$ cat config.mk
export PLATFORM = asap7
export DESIGN_NAME = prefix_adder_pipe
export DESIGN_NICKNAME = d
export VERILOG_FILES = /design/src/rtl/prefix_add_pkg.sv /design/src/rtl/prefix_level.sv /design/src/rtl/prefix_adder_pipe.sv
export SDC_FILE = /design/constraint.sdc
export NUM_CORES = 1
export LEC_CHECK = 0
export ABC_AREA = 1
export ABC_CLOCK_PERIOD_IN_PS = 270
export BUFFER_PORTS_ARGS = -buffer_cell BUFx2_ASAP7_75t_R
export CORE_MARGIN = 3
export CORE_UTILIZATION = 54
export CORNER = BC
export DETAILED_ROUTE_END_ITERATION = 7
export PLACE_DENSITY = 0.8
export SLEW_MARGIN = 10
export SYNTH_ARGS = -nofsm -noshare
export SYNTH_HDL_FRONTEND = slang
export SYNTH_SLANG_ARGS = --single-unit
$ cat constraint.sdc
# times in ps, capacitances in fF
create_clock -name clk -period 270 [get_ports clk]
set_input_delay 40.5 -clock clk [delete_from_list [all_inputs] [get_ports clk]]
set_output_delay 40.5 -clock clk [all_outputs]
set_load 2 [all_outputs]
$ cat src/rtl/prefix_add_pkg.sv
// Shared types and helpers for the pipelined Kogge-Stone adder/subtractor.
package prefix_add_pkg;

    // Generate/propagate pair for one prefix position (single bit or a group).
    typedef struct packed {
        logic gen;
        logic prop;
    } gp_t;

    // Ceiling log2 for elaboration-time sizing; returns 0 for n <= 1.
    function automatic int clog2(input int n);
        int r;
        r = 0;
        for (int i = 0; i < 31; i++) begin
            if ((1 << i) < n) begin
                r = i + 1;
            end
        end
        return r;
    endfunction

    // Black cell: merge a higher group (hi) with the adjacent lower group (lo).
    function automatic gp_t gp_combine(input gp_t hi, input gp_t lo);
        gp_t r;
        r.gen  = hi.gen | (hi.prop & lo.gen);
        r.prop = hi.prop & lo.prop;
        return r;
    endfunction

endpackage

$ cat src/rtl/prefix_level.sv
// One Kogge-Stone prefix level: black cells at distance DIST plus pass-through.
// Vector index j holds bit position j-1, so index 0 is the carry-in slot (bit -1).
module prefix_level
    import prefix_add_pkg::*;
#(
    parameter int WIDTH = 64,
    parameter int DIST  = 1
) (
    input  logic [WIDTH:0] i_gen,
    input  logic [WIDTH:0] i_prop,
    output logic [WIDTH:0] o_gen,
    output logic [WIDTH:0] o_prop
);

    genvar gi;
    generate
        for (gi = 0; gi <= WIDTH; gi++) begin : g_pos
            if (gi >= DIST) begin : g_black
                gp_t w_hi;
                gp_t w_lo;
                gp_t w_out;
                assign w_hi   = {i_gen[gi], i_prop[gi]};
                assign w_lo   = {i_gen[gi-DIST], i_prop[gi-DIST]};
                assign w_out  = gp_combine(w_hi, w_lo);
                assign o_gen[gi]  = w_out.gen;
                assign o_prop[gi] = w_out.prop;
            end else begin : g_pass
                // Partner would lie below the carry-in slot: group is already complete.
                assign o_gen[gi]  = i_gen[gi];
                assign o_prop[gi] = i_prop[gi];
            end
        end
    endgenerate

endmodule

$ cat src/rtl/prefix_adder_pipe.sv
// Fully pipelined Kogge-Stone adder/subtractor with carry-in, flags, tag and
// valid/ready flow control. One input register stage plus one per prefix level.
module prefix_adder_pipe
    import prefix_add_pkg::*;
#(
    parameter int WIDTH = 64,
    parameter int TAG_W = 4
) (
    input  logic             clk,
    input  logic             reset,
    input  logic             in_valid,
    output logic             in_ready,
    input  logic [WIDTH-1:0] in_a,
    input  logic [WIDTH-1:0] in_b,
    input  logic             in_cin,
    input  logic             in_sub,
    input  logic [TAG_W-1:0] in_tag,
    output logic             out_valid,
    input  logic             out_ready,
    output logic [WIDTH-1:0] out_sum,
    output logic             out_cout,
    output logic             out_ovf,
    output logic             out_zero,
    output logic [TAG_W-1:0] out_tag
);

    localparam int LEVELS = clog2(WIDTH);

    // Stage registers: index 0 is the input register, 1..LEVELS the prefix levels.
    logic [WIDTH:0]   r_gen   [0:LEVELS];
    logic [WIDTH:0]   r_prop  [0:LEVELS];
    logic [WIDTH-1:0] r_half  [0:LEVELS];
    logic             r_amsb  [0:LEVELS];
    logic             r_bmsb  [0:LEVELS];
    logic [TAG_W-1:0] r_tag   [0:LEVELS];
    logic             r_valid [0:LEVELS];

    logic [WIDTH:0]   w_gen_lvl  [1:LEVELS];
    logic [WIDTH:0]   w_prop_lvl [1:LEVELS];

    logic [WIDTH-1:0] w_b;
    logic             w_c0;
    logic [WIDTH:0]   w_gen0;
    logic [WIDTH:0]   w_prop0;
    logic             w_stall;
    logic [WIDTH:0]   w_carry;
    logic [WIDTH-1:0] w_sum;

    // Subtraction is A + ~B + 1; the carry-in becomes the generate of slot -1.
    assign w_b     = in_sub ? ~in_b : in_b;
    assign w_c0    = in_sub | in_cin;
    assign w_gen0  = {in_a & w_b, w_c0};
    assign w_prop0 = {in_a ^ w_b, 1'b0};

    // A result sitting on the output that the consumer refuses freezes everything.
    assign w_stall  = r_valid[LEVELS] & ~out_ready;
    assign in_ready = ~w_stall;

    genvar gi;
    generate
        for (gi = 1; gi <= LEVELS; gi++) begin : g_level
            prefix_level #(
                .WIDTH (WIDTH),
                .DIST  (1 << (gi - 1))
            ) u_level (
                .i_gen  (r_gen[gi-1]),
                .i_prop (r_prop[gi-1]),
                .o_gen  (w_gen_lvl[gi]),
                .o_prop (w_prop_lvl[gi])
            );
        end
    endgenerate

    // Pipeline advance: clear on reset, hold on stall, otherwise shift one stage.
    always_ff @(posedge clk) begin
        if (reset) begin
            for (int s = 0; s <= LEVELS; s++) begin
                r_gen[s]   <= '0;
                r_prop[s]  <= '0;
                r_half[s]  <= '0;
                r_amsb[s]  <= 1'b0;
                r_bmsb[s]  <= 1'b0;
                r_tag[s]   <= '0;
                r_valid[s] <= 1'b0;
            end
        end else if (!w_stall) begin
            r_gen[0]   <= w_gen0;
            r_prop[0]  <= w_prop0;
            r_half[0]  <= in_a ^ w_b;
            r_amsb[0]  <= in_a[WIDTH-1];
            r_bmsb[0]  <= w_b[WIDTH-1];
            r_tag[0]   <= in_tag;
            r_valid[0] <= in_valid;
            for (int s = 1; s <= LEVELS; s++) begin
                r_gen[s]   <= w_gen_lvl[s];
                r_prop[s]  <= w_prop_lvl[s];
                r_half[s]  <= r_half[s-1];
                r_amsb[s]  <= r_amsb[s-1];
                r_bmsb[s]  <= r_bmsb[s-1];
                r_tag[s]   <= r_tag[s-1];
                r_valid[s] <= r_valid[s-1];
            end
        end
    end

    // Index j of w_carry is the group generate ending at bit j-1, i.e. the carry into bit j.
    assign w_carry = r_gen[LEVELS];
    assign w_sum   = r_half[LEVELS] ^ w_carry[WIDTH-1:0];

    assign out_valid = r_valid[LEVELS];
    assign out_sum   = w_sum;
    // For power-of-two widths the MSB group spans bits 0..WIDTH-1 but stops short of
    // the carry-in slot, so fold c0 (always parked in index 0) in through the group propagate.
    assign out_cout  = w_carry[WIDTH] | (r_prop[LEVELS][WIDTH] & w_carry[0]);
    assign out_ovf   = (r_amsb[LEVELS] == r_bmsb[LEVELS]) && (w_sum[WIDTH-1] != r_amsb[LEVELS]);
    // Qualified by valid so an idle or freshly reset pipe does not flag zero.
    assign out_zero  = r_valid[LEVELS] & ~(|w_sum);
    assign out_tag   = r_tag[LEVELS];

endmodule

### Word level (Yosys, flattened, before mapping)

Memories as Yosys holds them, arrays and structs flattened.
Index checks and enable logic that the tools add are counted.

| word-level totals | value |
|---|---|
| bits in registers | 0 |
| latch bits | 0 |
| RAM bits | 1407 |
| ROM bits | 0 |
| input bits | 138 |
| output and inout port bits | 73 |
| logic and storage cells | 1108 |
| memories | 7 |

| operators by class | value |
|---|---|
| add/sub/neg operators | 0 |
| $mul | 0 |
| div/mod/pow operators | 0 |
| magnitude comparators | 0 |
| equal/unequal tests | 2 |
| shift-type cells | 0 |
| mux-type cells | 55 |
| bitwise logic cells | 1042 |
| reduce and logical (&&, ||, !) cells | 2 |

Memory list:

| memory | words | width | read ports | clocked after memory_dff | wr ports | line | RTL |
|---|---|---|---|---|---|---|---|
| r_gen | 7 | 65 | 7 | 0 | 7 | prefix_adder_pipe.sv:30 | `logic [WIDTH:0] r_gen [0:LEVELS];` |
| r_prop | 7 | 65 | 7 | 0 | 7 | prefix_adder_pipe.sv:31 | `logic [WIDTH:0] r_prop [0:LEVELS];` |
| r_half | 7 | 64 | 7 | 0 | 7 | prefix_adder_pipe.sv:32 | `logic [WIDTH-1:0] r_half [0:LEVELS];` |
| r_tag | 7 | 4 | 7 | 0 | 7 | prefix_adder_pipe.sv:35 | `logic [TAG_W-1:0] r_tag [0:LEVELS];` |
| r_amsb | 7 | 1 | 7 | 0 | 7 | prefix_adder_pipe.sv:33 | `logic r_amsb [0:LEVELS];` |
| r_bmsb | 7 | 1 | 7 | 0 | 7 | prefix_adder_pipe.sv:34 | `logic r_bmsb [0:LEVELS];` |
| +1 memories | n/a | n/a | n/a | n/a | n/a | n/a |  |

Operator list:

| kind | count |
|---|---|
| $mux W65 | 14 |
| $and A1 B1 Y1 | 657 |
| $mux W64 | 8 |
| $or A1 B1 Y1 | 378 |
| $xor A64 B64 Y64 | 2 |
| $and A64 B64 Y64 | 1 |
| $not A64 Y64 | 1 |
| $reduce_or A64 Y1 | 1 |
| $mux W4 | 7 |
| $mux W1 | 26 |
| $not A1 Y1 | 3 |
| $eq A1 B1 Y1 | 1 |
| $logic_and A1 B1 Y1 | 1 |
| $ne A1 B1 Y1 | 1 |

### Longest topological paths before layout

Gate-level depths: netlist (run 1).

| logic depth | value |
|---|---|
| depth in word-level cells | 6 |
| depth in mapped cells | 7 |

### By module

A second synthesis (run 1) with hierarchy kept.

| second synthesis, totals | value |
|---|---|
| cells, all modules | 5140 |
| area, all modules | 747.750 µm² |

Modules (own cells, without submodules):

| module | times used | cells an instance | area each (µm²) | seq. area each (µm²) |
|---|---|---|---|---|
| prefix_adder_pipe | 1 | 4033 | 652.747 | 372.665 |
| prefix_level (g_level[1].u_level) | 1 | 194 | 16.942 | 0.000 |
| prefix_level (g_level[2].u_level) | 1 | 193 | 16.825 | 0.000 |
| prefix_level (g_level[3].u_level) | 1 | 191 | 16.592 | 0.000 |
| prefix_level (g_level[4].u_level) | 1 | 187 | 16.125 | 0.000 |
| prefix_level (g_level[5].u_level) | 1 | 179 | 15.192 | 0.000 |
| prefix_level (g_level[6].u_level) | 1 | 163 | 13.326 | 0.000 |

### Least setup slack after synthesis (run 1)

OpenSTA, ideal clock, no wires.

| timing | value |
|---|---|
| path kind | register -> output |
| start | memory r_gen[6][63] (netlist name) |
| end | output port out_zero |
| data arrival time | 130.9 ps |
| path slack | 98.6 ps |
| stages on the path, launching flop included | 7 |
| buffers on the path | 0 |
| path through | DFFHQNx1 -> XOR2x2 -> NOR2x1 -> NAND2x1 -> NOR3x1 -> NAND2x1 -> NOR3x1 |

RTL lines:

| element | line | RTL |
|---|---|---|
| start: declaration | prefix_adder_pipe.sv:30 |  |
| end: declaration | prefix_adder_pipe.sv:23 | `output logic out_zero,` |

==> metrics.txt, run 1 <==
status=finished with violations; failing checks=setup timing; HP Start=in_a[46]; P_int=10110 uW; clock buffer depth=3; #FFs+latches synth=1216; ratio of cells with drive above 1 in the final layout=23.22%; final count of hold timing violations=0; CTS root buffer=BUFx8; worst hold stages=5; Initial Utilization=54.62%; WL/cell=2.770 microns; Hold WC Path Type=primary input to flop; die width=40.35 microns; Fin Setup TNS=-489.2 ps; synthesized instance count=4016; PwrDens=18430 nW/um^2; Critical Path AT=374 ps; chip height=40.35 microns; Clock Skews=11.15 ps; area grow syn2layout=10.54%; DR vias/cell=8.322; Worst-Skew Late Latency=85 ps; overall power consumption=12980 uW; Netlist cell types=24; Slew headroom=31.74%; most common cell after layout, fill and taps aside=DFFHQNx1; Fill cells=5155; GPL Wtd Cong=0.5881; Comb power frac=6.5%; Switching Power=2870 uW; Reg power frac=55.0%; IO buf count=210; DR DRC count=0; core area=1167 sq um; Ys Warns=1; mapped cell area=637.2 sq um; I/O pin total=211; Reg2Reg Depth=6; reg2reg setup slack=-29 ps; syn nets=4154; number of DRC markers in iteration 0=1203; Nets=4569; first-pass GRT wire length=19780 microns; fin worst setup slack=-28.84 ps; crit-path max FO=88; Peak Freq=3346 MHz; clk slew on worst S/H paths=22 ps; slew of the pin with the lowest slew margin=218.4 ps; vias post-DR=39897; Setup crit start kind=flop; FF-to-FF End=r_gen[0][50]$_SDFFCE_PN0P_; capturing element type of the critical path=flop; Period minus WS final=298.8 ps; diode count=0; critical path required time=345 ps; clk sinks=1216; TritonCTS Buffers=56; Clock power frac=38.5%; overflow left after global routing=0; Switching Fraction=22.11%; highest-count cells in the layout ignoring fill and taps=1216 x DFFHQNx1, 720 x INVx1, 521 x OAI22x1; Slew Viols, Final=0; largest net degree at the start of global routing=109; final period utilization=110.7%; routed wire length=13280 microns; Die ar.=1628 sq um; Total Routing Usage GR=9.384%; CTS tree=done; sequential area share after synthesis=55.65%; Detail Placement HPWL=9646 microns; WS Path Type=flop to flop; RSZ-0062 raised after global routing=true; router iterations before antenna repair=4; leakage power=0.4147 uW; vias in the first global route=35109; Peak VDD IR=8.500 mV; synthesized area per cell=0.1587 sq um; Hold EP=r_gen[0][47]$_SDFFCE_PN0P_; row count=126; H-tree depth=2; setup violators final=44; worst flop-to-flop path startpoint=r_valid[6]$_SDFFCE_PP0P_; Post-DRT Antenna Nets=0; Max-cap violations=0
[per-layer routing]
layer  vias up  wire [microns]  share of wire [%]  GRT usage (%)
M3        2341            6192                 47          17.86
M7           -               0                  0              0
M4         216            1411                 11          2.385
M2       22309            5281                 40          23.60
M6           0               0                  0              0
M5           0             393                3.0          1.932
M1       15031               -                  -              -
[cell usage after synthesis (all sizes together)]
library cell     n  area share, %
OAI22          521             12
OAI21            2          0.037
INV            722            5.0
BUF            276            3.3
AO221           14           0.32
DFFHQN        1216             56
AO22           350            7.2
AO32           328            6.0
XOR2           168            4.2
AND2             4          0.055
OA21           101            1.6
XNOR2           24           0.60
NAND2           23           0.32
NOR3             3          0.076
NAND3            3          0.076
AO21           217            3.0
AND3            12           0.16
NOR2            32           0.46
[critical path, cell delays in order (launching register included)]
cell	delay [ps]
DFFHQNx1	45
NOR2x2	18
NAND2x2	23
INVx11	17
BUFx6f	34
AO32x1	53
BUFx2	14
[kinds of logic after synthesis]
| family | Yosys count | synth area share, % |
|---|---|---|
| xor gates and xnor gates | 192 | 4.833 |
| AOI/OAI and AO/OA | 1533 | 30.09 |
| and+or+nand+nor | 77 | 1.144 |
| DFF | 1216 | 55.65 |
| buffers and inverters | 998 | 8.286 |
[worst max path at each step]
| stage | from | endpoint | slack (ps) | cells past startpoint |
|---|---|---|---|---|
| 4_1_cts | r_gen[6][35]$_SDFFCE_PP0P_ | out_zero | -24 | 8 |
| 3_5_place_dp | reset | r_half[5][12]$_SDFFCE_PN0P_ | 42 | 6 |
| 5_1_grt | r_gen[6][22]$_SDFFCE_PP0P_ | out_zero | -29 | 8 |
| 6_report | r_valid[6]$_SDFFCE_PP0P_ | r_gen[0][50]$_SDFFCE_PN0P_ | -29 | 6 |
| 3_3_place_gp | reset | r_half[6][19]$_SDFFCE_PP0P_ | 42 | 6 |
| 2_1_floorplan | r_gen[6][63]$_SDFFCE_PP0P_ | out_zero | 99 | 6 |
[layout make-up]
type / count / area [sq um] / share of cell area [%]
sequential: 1216 / 354.6 / 50.34
multi-input combinational: 1802 / 229.9 / 32.63
timing repair buffer: 633 / 52.58 / 7.465
inverter: 722 / 31.80 / 4.515
clock buffer: 92 / 25.09 / 3.563
tap: 316 / 9.215 / 1.308
clock inverter: 13 / 1.210 / 0.1718
[state kept, by name, summed over array words and instances, names as in the netlist]
| register | flops |
|---|---|
| r_amsb | 7 |
| r_bmsb | 7 |
| r_gen | 455 |
| r_half | 448 |
| r_prop | 264 |
| r_tag | 28 |
| r_valid | 7 |
[power groups by stage]
stage	registers [uW]	clock network [uW]	logic, uW
finish	7140	4990	845
global route	7140	5160	881
CTS	7160	5000	838
detailed placement	7380	0	739
global placement	7380	0	730
floorplan	7360	0	607
[per-stage QoR]
step | utilization (%) | std cells | hold WS [ps] | cell area (sq um) | setup WS (ps)
after floorplan | - | 4016 | 33.44 | 637.2 | 98.56
after global placement | 56.02 | 4361 | 33.61 | 653.5 | 42.09
after global routing | 60.38 | 4794 | 0.7816 | 704.3 | -28.78
after CTS | 60.34 | 4791 | 0.02590 | 703.8 | -24.24
final | 60.38 | 4794 | 6.118 | 704.3 | -28.84
after detailed placement | 56.02 | 4361 | 34.06 | 653.5 | 42.44
[repair_timing]
action,CTS,global route
gates resized for setup,1,0
endpoints found under the setup margin,1,5
hold buffers,303,0
hold endpoints to repair,143,0
setup buffers,22,2
pin swaps,10,8
cloned,0,1
No activity file was read; power rests on OpenSTA's default activity.
==> run 2, diff against run 1 <==
--- a/config.mk
+++ b/config.mk
@@ -8,12 +8,17 @@
 export ABC_AREA = 1
 export ABC_CLOCK_PERIOD_IN_PS = 270
 export BUFFER_PORTS_ARGS = -buffer_cell BUFx2_ASAP7_75t_R
+export CELL_PAD_IN_SITES_DETAIL_PLACEMENT = 1
+export CELL_PAD_IN_SITES_GLOBAL_PLACEMENT = 1
 export CORE_MARGIN = 3
 export CORE_UTILIZATION = 54
 export CORNER = BC
 export DETAILED_ROUTE_END_ITERATION = 7
-export PLACE_DENSITY = 0.8
+export GPL_TIMING_DRIVEN = 1
+export PLACE_DENSITY = 0.93
 export SLEW_MARGIN = 10
 export SYNTH_ARGS = -nofsm -noshare
 export SYNTH_HDL_FRONTEND = slang
+export SYNTH_HIERARCHICAL = 1
+export SYNTH_MINIMUM_KEEP_SIZE = 0
 export SYNTH_SLANG_ARGS = --single-unit
==> run 2 against run 1 <==
  * The flow still finishes with violations (setup timing)
  * Fmax up 3.3%
  * Sequential share of layout area fell by 4.1 points
  * Register-to-register slack gained 22 ps
  * Wire length increased by 32%
  * First-iteration DRC count fell by 19%
  * Cell count is 16% higher
  * Flip-flop and latch count unchanged
  * Clock-buffer cell count up 3
  * Area after synthesis increased by 11%
  * Combinational power grew 17%
  * Core utilization decreased by 1.4 points
  * Total power up 3.8%
  * Critical endpoint is now out_zero
==> metrics.txt, run 2 <==
Slew headroom=29.00%; worst hold stages=5; most common cell after layout, fill and taps aside=DFFHQNx1; RSZ-0062 raised after global routing=true; vias post-DR=44517; router iterations before antenna repair=7; critical path required time=230 ps; Worst path most repeated cell=NAND2x1; Die ar.=1782 sq um; fin worst setup slack=-19.20 ps; clk sinks=1216; Nets=5315; final count of hold timing violations=0; crit path cell chain=XNOR2x2, NAND2x1, NOR2x1, NAND2x1, NOR2x1, NAND2x1, NOR3x1, BUFx3; WS Path Type=flop to output port; mapped cell area=708.2 sq um; final period utilization=107.1%; max reg flops=455; slew of the pin with the lowest slew margin=227.2 ps; area grow syn2layout=8.204%; I/O pin total=211; Post-DRT Antenna Nets=0; CP max stage cell=DFFHQNx1; reg2reg setup slack=-7 ps; Slew Viols, Final=0; clock buffer depth=3; pre-CTS WS=44.62 ps; status=finished with violations; largest net degree at the start of global routing=108; Critical Path AT=249 ps; H-tree depth=2; CTS root buffer=BUFx8; chip height=42.21 microns; Peak VDD IR=8.640 mV; diode count=0; WL/cell=3.150 microns; capturing element type of the critical path=output port; hold_ws=7.332 ps; worst flop-to-flop path startpoint=r_valid[1][2]$_SDFFCE_PP0P_; crit-path max cell delay=49 ps; crit-path max FO=2; Core Util, Final=58.98%; Period minus WS final=289.2 ps; GPL Wtd Cong=0.5898; synthesized area per cell=0.1468 sq um; Peak Freq=3458 MHz; failing checks=setup timing; die width=42.21 microns; CTS tree=done; Hold EP=r_half[0][57]$_SDFFCE_PN0P_; routed wire length=17510 microns; core area=1299 sq um; ratio of cells with drive above 1 in the final layout=31.23%; setup violators final=16; Ys Warns=43; overflow left after global routing=0; final non-filler cell total=5558; FF-to-FF End=r_gen[0][42]$_SDFFCE_PN0P_; first-pass GRT wire length=25710 microns; DR DRC count=0; synthesized instance count=4823; HP Start=in_b[57]; TritonCTS Buffers=58; IO buf count=210; Total Routing Usage GR=11.31%; vias in the first global route=41648; clk slew on worst S/H paths=33 ps; leakage power=0.4591 uW; DR vias/cell=8.010; Hold WC Path Type=primary input to flop; number of DRC markers in iteration 0=973; Setup crit start kind=flop; Detail Placement HPWL=11280 microns; PwrDens=17580 nW/um^2; Initial Utilization=54.51%; highest-count cells in the layout ignoring fill and taps=1214 x DFFHQNx1, 859 x INVx1, 678 x AO22x1; Reg2Reg Depth=5; Clock Skews=12.51 ps; largest reg by FF count=r_gen; placed cell count=5087; Worst-Skew Late Latency=90 ps; Top Registers=r_gen (455), r_half (448), r_prop (264); Max-cap violations=0; row count=133
## run 2: cell types whose count changed in the layout (fill, tap and decap cells not counted), moves of 13 or more
cell	previous run	this run
OAI22x1	521	382
BUFx2	519	568
BUFx3	74	51
AO21x1	217	5
OA21x2	101	1
INVx1	720	859
AO32x1	328	64
INVx2	0	327
AO221x1	14	0
AO22x2	0	90
BUFx6f	40	27
AND2x2	4	268
AOI21x1	0	327
AO22x1	350	678
## run 2: critical path, delay by kind of cell, from the launching register on
family | cells | cell delay (ps)
XOR/XNOR | 1 | 32
flip-flops | 1 | 49
buffers and inverters | 1 | 16
AND/OR/NAND/NOR | 6 | 62
## run 2: per-stage QoR
stage,instance area [sq um],setup TNS [ps],total power (uW)
after floorplan,708.2,0,8074
after global placement,710.6,0,8183
after detailed placement,710.6,0,8205
after CTS,766.1,-27.60,13400
after global routing,766.3,-31.02,13670
final,766.3,-67.50,13470
## run 2: worst max-delay path by stage
stage                                             end  slack, ps                         start
after floorplan                              out_zero         98  r_half[1][146]$_SDFFCE_PP0P_
after global placement    r_half[0][99]$_SDFFCE_PN0P_         40                     out_ready
after detailed placement   r_gen[1][26]$_SDFFCE_PN0P_         45                     out_ready
after CTS                                    out_zero        -28  r_half[1][139]$_SDFFCE_PP0P_
after global routing                         out_zero        -31    r_gen[6][45]$_SDFFCE_PP0P_
final                                        out_zero        -19  r_half[1][141]$_SDFFCE_PP0P_
## run 2: area by class of cell
type	count	area (sq um)
Sequential cell	1216	354.6
Multi-Input combinational cell	2067	264.1
Timing Repair Buffer	646	51.99
Inverter	1188	56.88
Tap cell	333	9.710
Clock inverter	13	2.260
Fill cell	8015	532.9
Clock buffer	95	26.74
## run 2: power breakdown
part           switching (uW)  total [uW]  internal [uW]
clock network            2470        5330           2870
logic                     520         992            472
registers                 133        7140           7010
total                    3120       13500          10300
## run 2: per-layer routing
metal	GRT usage (%)	share of wire, %	routed length (microns)	vias to the layer above
M3	24.59	52	9047	2433
M2	24.72	36	6240	25287
M1	-	-	-	16506
M6	0	0	0	0
M5	2.128	2.7	481	0
M7	0	0	0	-
M4	3.090	9.9	1739	291
## run 2: repair_timing
action / in CTS / in global routing
hold buffers: 353 / 0
gates cloned: 0 / 0
setup buffers: 8 / 2
endpoints found under the hold margin: 137 / 0
setup endpoints to repair: 1 / 1
pin swaps: 6 / 5
gates resized for setup: 3 / 0
==> run 3, diff against run 2 <==
--- a/config.mk
+++ b/config.mk
@@ -9,9 +9,9 @@
 export ABC_CLOCK_PERIOD_IN_PS = 270
 export BUFFER_PORTS_ARGS = -buffer_cell BUFx2_ASAP7_75t_R
 export CELL_PAD_IN_SITES_DETAIL_PLACEMENT = 1
-export CELL_PAD_IN_SITES_GLOBAL_PLACEMENT = 1
+export CELL_PAD_IN_SITES_GLOBAL_PLACEMENT = 2
 export CORE_MARGIN = 3
-export CORE_UTILIZATION = 54
+export CORE_UTILIZATION = 46
 export CORNER = BC
 export DETAILED_ROUTE_END_ITERATION = 7
 export GPL_TIMING_DRIVEN = 1
==> run 3 against run 2 <==
  * The flow still finishes with violations (setup timing)
  * Largest power group unchanged
  * Clock skew decreased by 1.4 ps
  * Sequential power about the same
  * Die area increased by 15%
  * Largest cell class unchanged
  * Hold slack improved by 4.1 ps
  * Clock-buffer cell count decreased by 12
==> metrics.txt, run 3 (synthesis gave the netlist of run 2 again) <==
Slew Viols, Final=0; crit-path max cell delay=48 ps; final period utilization=108.0%; Period minus WS final=291.7 ps; Detail Placement HPWL=11360 microns; Post-DRT Antenna Nets=0; crit path cell chain=XOR2x2, NOR2x1, NAND2x1, NOR2x1, NAND3x1, NOR3x1, BUFx3; DR WL M4=1018 microns; router iterations before antenna repair=4; largest net degree at the start of global routing=90; core area=1524 sq um; HP Start=in_a[63]; DR DRC count=0; CTS root buffer=BUFx8; WP buf/inv=1; reg2reg setup slack=4 ps; number of DRC markers in iteration 0=771; CP max stage cell=DFFHQNx1; worst hold stages=5; area grow syn2layout=8.840%; Reg2Reg Depth=5; CTS tree=done; Worst-Skew Late Latency=88 ps; Peak VDD IR=7.484 mV; Clock Skews=11.12 ps; GPL Wtd Cong=0.5679; Worst path most repeated cell=NOR2x1; Hold WC Path Type=primary input to flop; failing checks=setup timing; M2 wire length=6539 microns; RSZ-0062 raised after global routing=true; vias post-DR=42168; Die ar.=2046 sq um; clock buffer depth=3; WS Path Type=flop to output port; status=finished with violations; most common cell after layout, fill and taps aside=DFFHQNx1; Max-cap violations=0; WL/cell=2.650 microns; slew of the pin with the lowest slew margin=273.2 ps; highest-count cells in the layout ignoring fill and taps=1215 x DFFHQNx1, 859 x INVx1, 678 x AO22x1; Nets=5415; FF-to-FF End=r_gen[0][36]$_SDFFCE_PN0P_; clk slew on worst S/H paths=21 ps; max reg flops=455; final count of hold timing violations=0; leakage power=0.4599 uW; die width=45.24 microns; Critical Path AT=251 ps; first-pass GRT wire length=22520 microns; routed wire length=15060 microns; PwrDens=16990 nW/um^2; I/O pin total=211; Top Registers=r_gen (455), r_half (448), r_prop (264); TritonCTS Buffers=58; crit-path max FO=2; Fin Setup TNS=-21.68 ps; overflow left after global routing=0; Total Routing Usage GR=8.575%; Peak Freq=3428 MHz; Slew headroom=14.64%; ratio of cells with drive above 1 in the final layout=32.47%; IO buf count=210; worst flop-to-flop path startpoint=r_valid[1][2]$_SDFFCE_PP0P_; setup violators final=1; Setup crit start kind=flop; fin worst setup slack=-21.68 ps; capturing element type of the critical path=output port; Initial Utilization=46.46%; overall power consumption=13100 uW; H-tree depth=2; clk sinks=1216; chip height=45.24 microns; delay-heaviest family, CP=simple AND/OR/NAND/NOR gates; Hold EP=r_amsb[0][0]$_SDFFCE_PN0P_; largest reg by FF count=r_gen; row count=144; DR vias/cell=7.420; diode count=0; M3 wire length=7093 microns; vias in the first global route=38900; critical path required time=230 ps
## run 3: cell types whose count changed in the layout (fill, tap and decap cells not counted), sizes merged
cell,change
INV,+11
CKINVDC,-2
BUF,+88
## run 3: area by class of cell
| class | instances | area, sq um |
|---|---|---|
| Fill cell | 9330 | 753.5 |
| Timing Repair Buffer | 746 | 58.66 |
| Inverter | 1188 | 56.88 |
| Tap cell | 361 | 10.53 |
| Clock inverter | 22 | 2.654 |
| Sequential cell | 1216 | 354.6 |
| Clock buffer | 83 | 23.39 |
| Multi-Input combinational cell | 2067 | 264.1 |
## run 3: worst register-to-register path, delay by kind of cell (launching register included)
| family | cells | stage delay [ps] |
|---|---|---|
| compound gates | 1 | 101 |
| buf+inv | 2 | 63 |
| simple gates | 2 | 48 |
| flops | 1 | 45 |
## run 3: layer usage
metal	vias up	share of wire [%]	GRT usage, %
M6	0	0	0
M3	1418	47	16.96
M2	23814	43	21.13
M7	-	0	0
M5	0	2.7	1.575
M1	16704	-	-
M4	232	6.8	1.944
## run 3: timing repair
item	4_1_cts	5_1_grt
hold buffers	422	2
pin swaps	14	18
endpoints found under the hold margin	142	3
gates resized for setup	2	0
endpoints found under the setup margin	1	16
setup buffers	8	9
## run 3: power breakdown
group | internal [uW] | switching [uW] | leakage, uW
logic | 507 | 500 | 0.235
registers | 7010 | 124 | 0.200
clock network | 2540 | 2410 | 0.0252
## run 3: how the worst max path moves through the flow
stage | end | start | slack (ps) | cells after the start
finish | out_zero | r_gen[6][46]$_SDFFCE_PP0P_ | -22 | 7
global route | out_zero | r_half[1][151]$_SDFFCE_PP0P_ | -34 | 8
CTS | out_zero | r_half[1][136]$_SDFFCE_PP0P_ | -29 | 8
detailed placement | r_half[1][9]$_SDFFCE_PN0P_ | out_ready | 45 | 6
global placement | r_half[1][70]$_SDFFCE_PN0P_ | out_ready | 47 | 6
floorplan | out_zero | r_half[1][146]$_SDFFCE_PP0P_ | 98 | 7
## run 3: metrics by stage
step           utilization, %  setup slack, ps  std cells  area, sq um  hold slack [ps]
6_report                50.57           -21.68       5683        770.8            11.46
5_1_grt                 50.57           -34.41       5683        770.8            4.475
4_1_cts                 50.51           -29.44       5672        769.9           0.3128
3_5_place_dp            46.73            45.24       5137        712.3            35.86
3_3_place_gp            46.73            46.57       5137        712.3            35.42
2_1_floorplan               -            97.53       4822        708.2            34.78
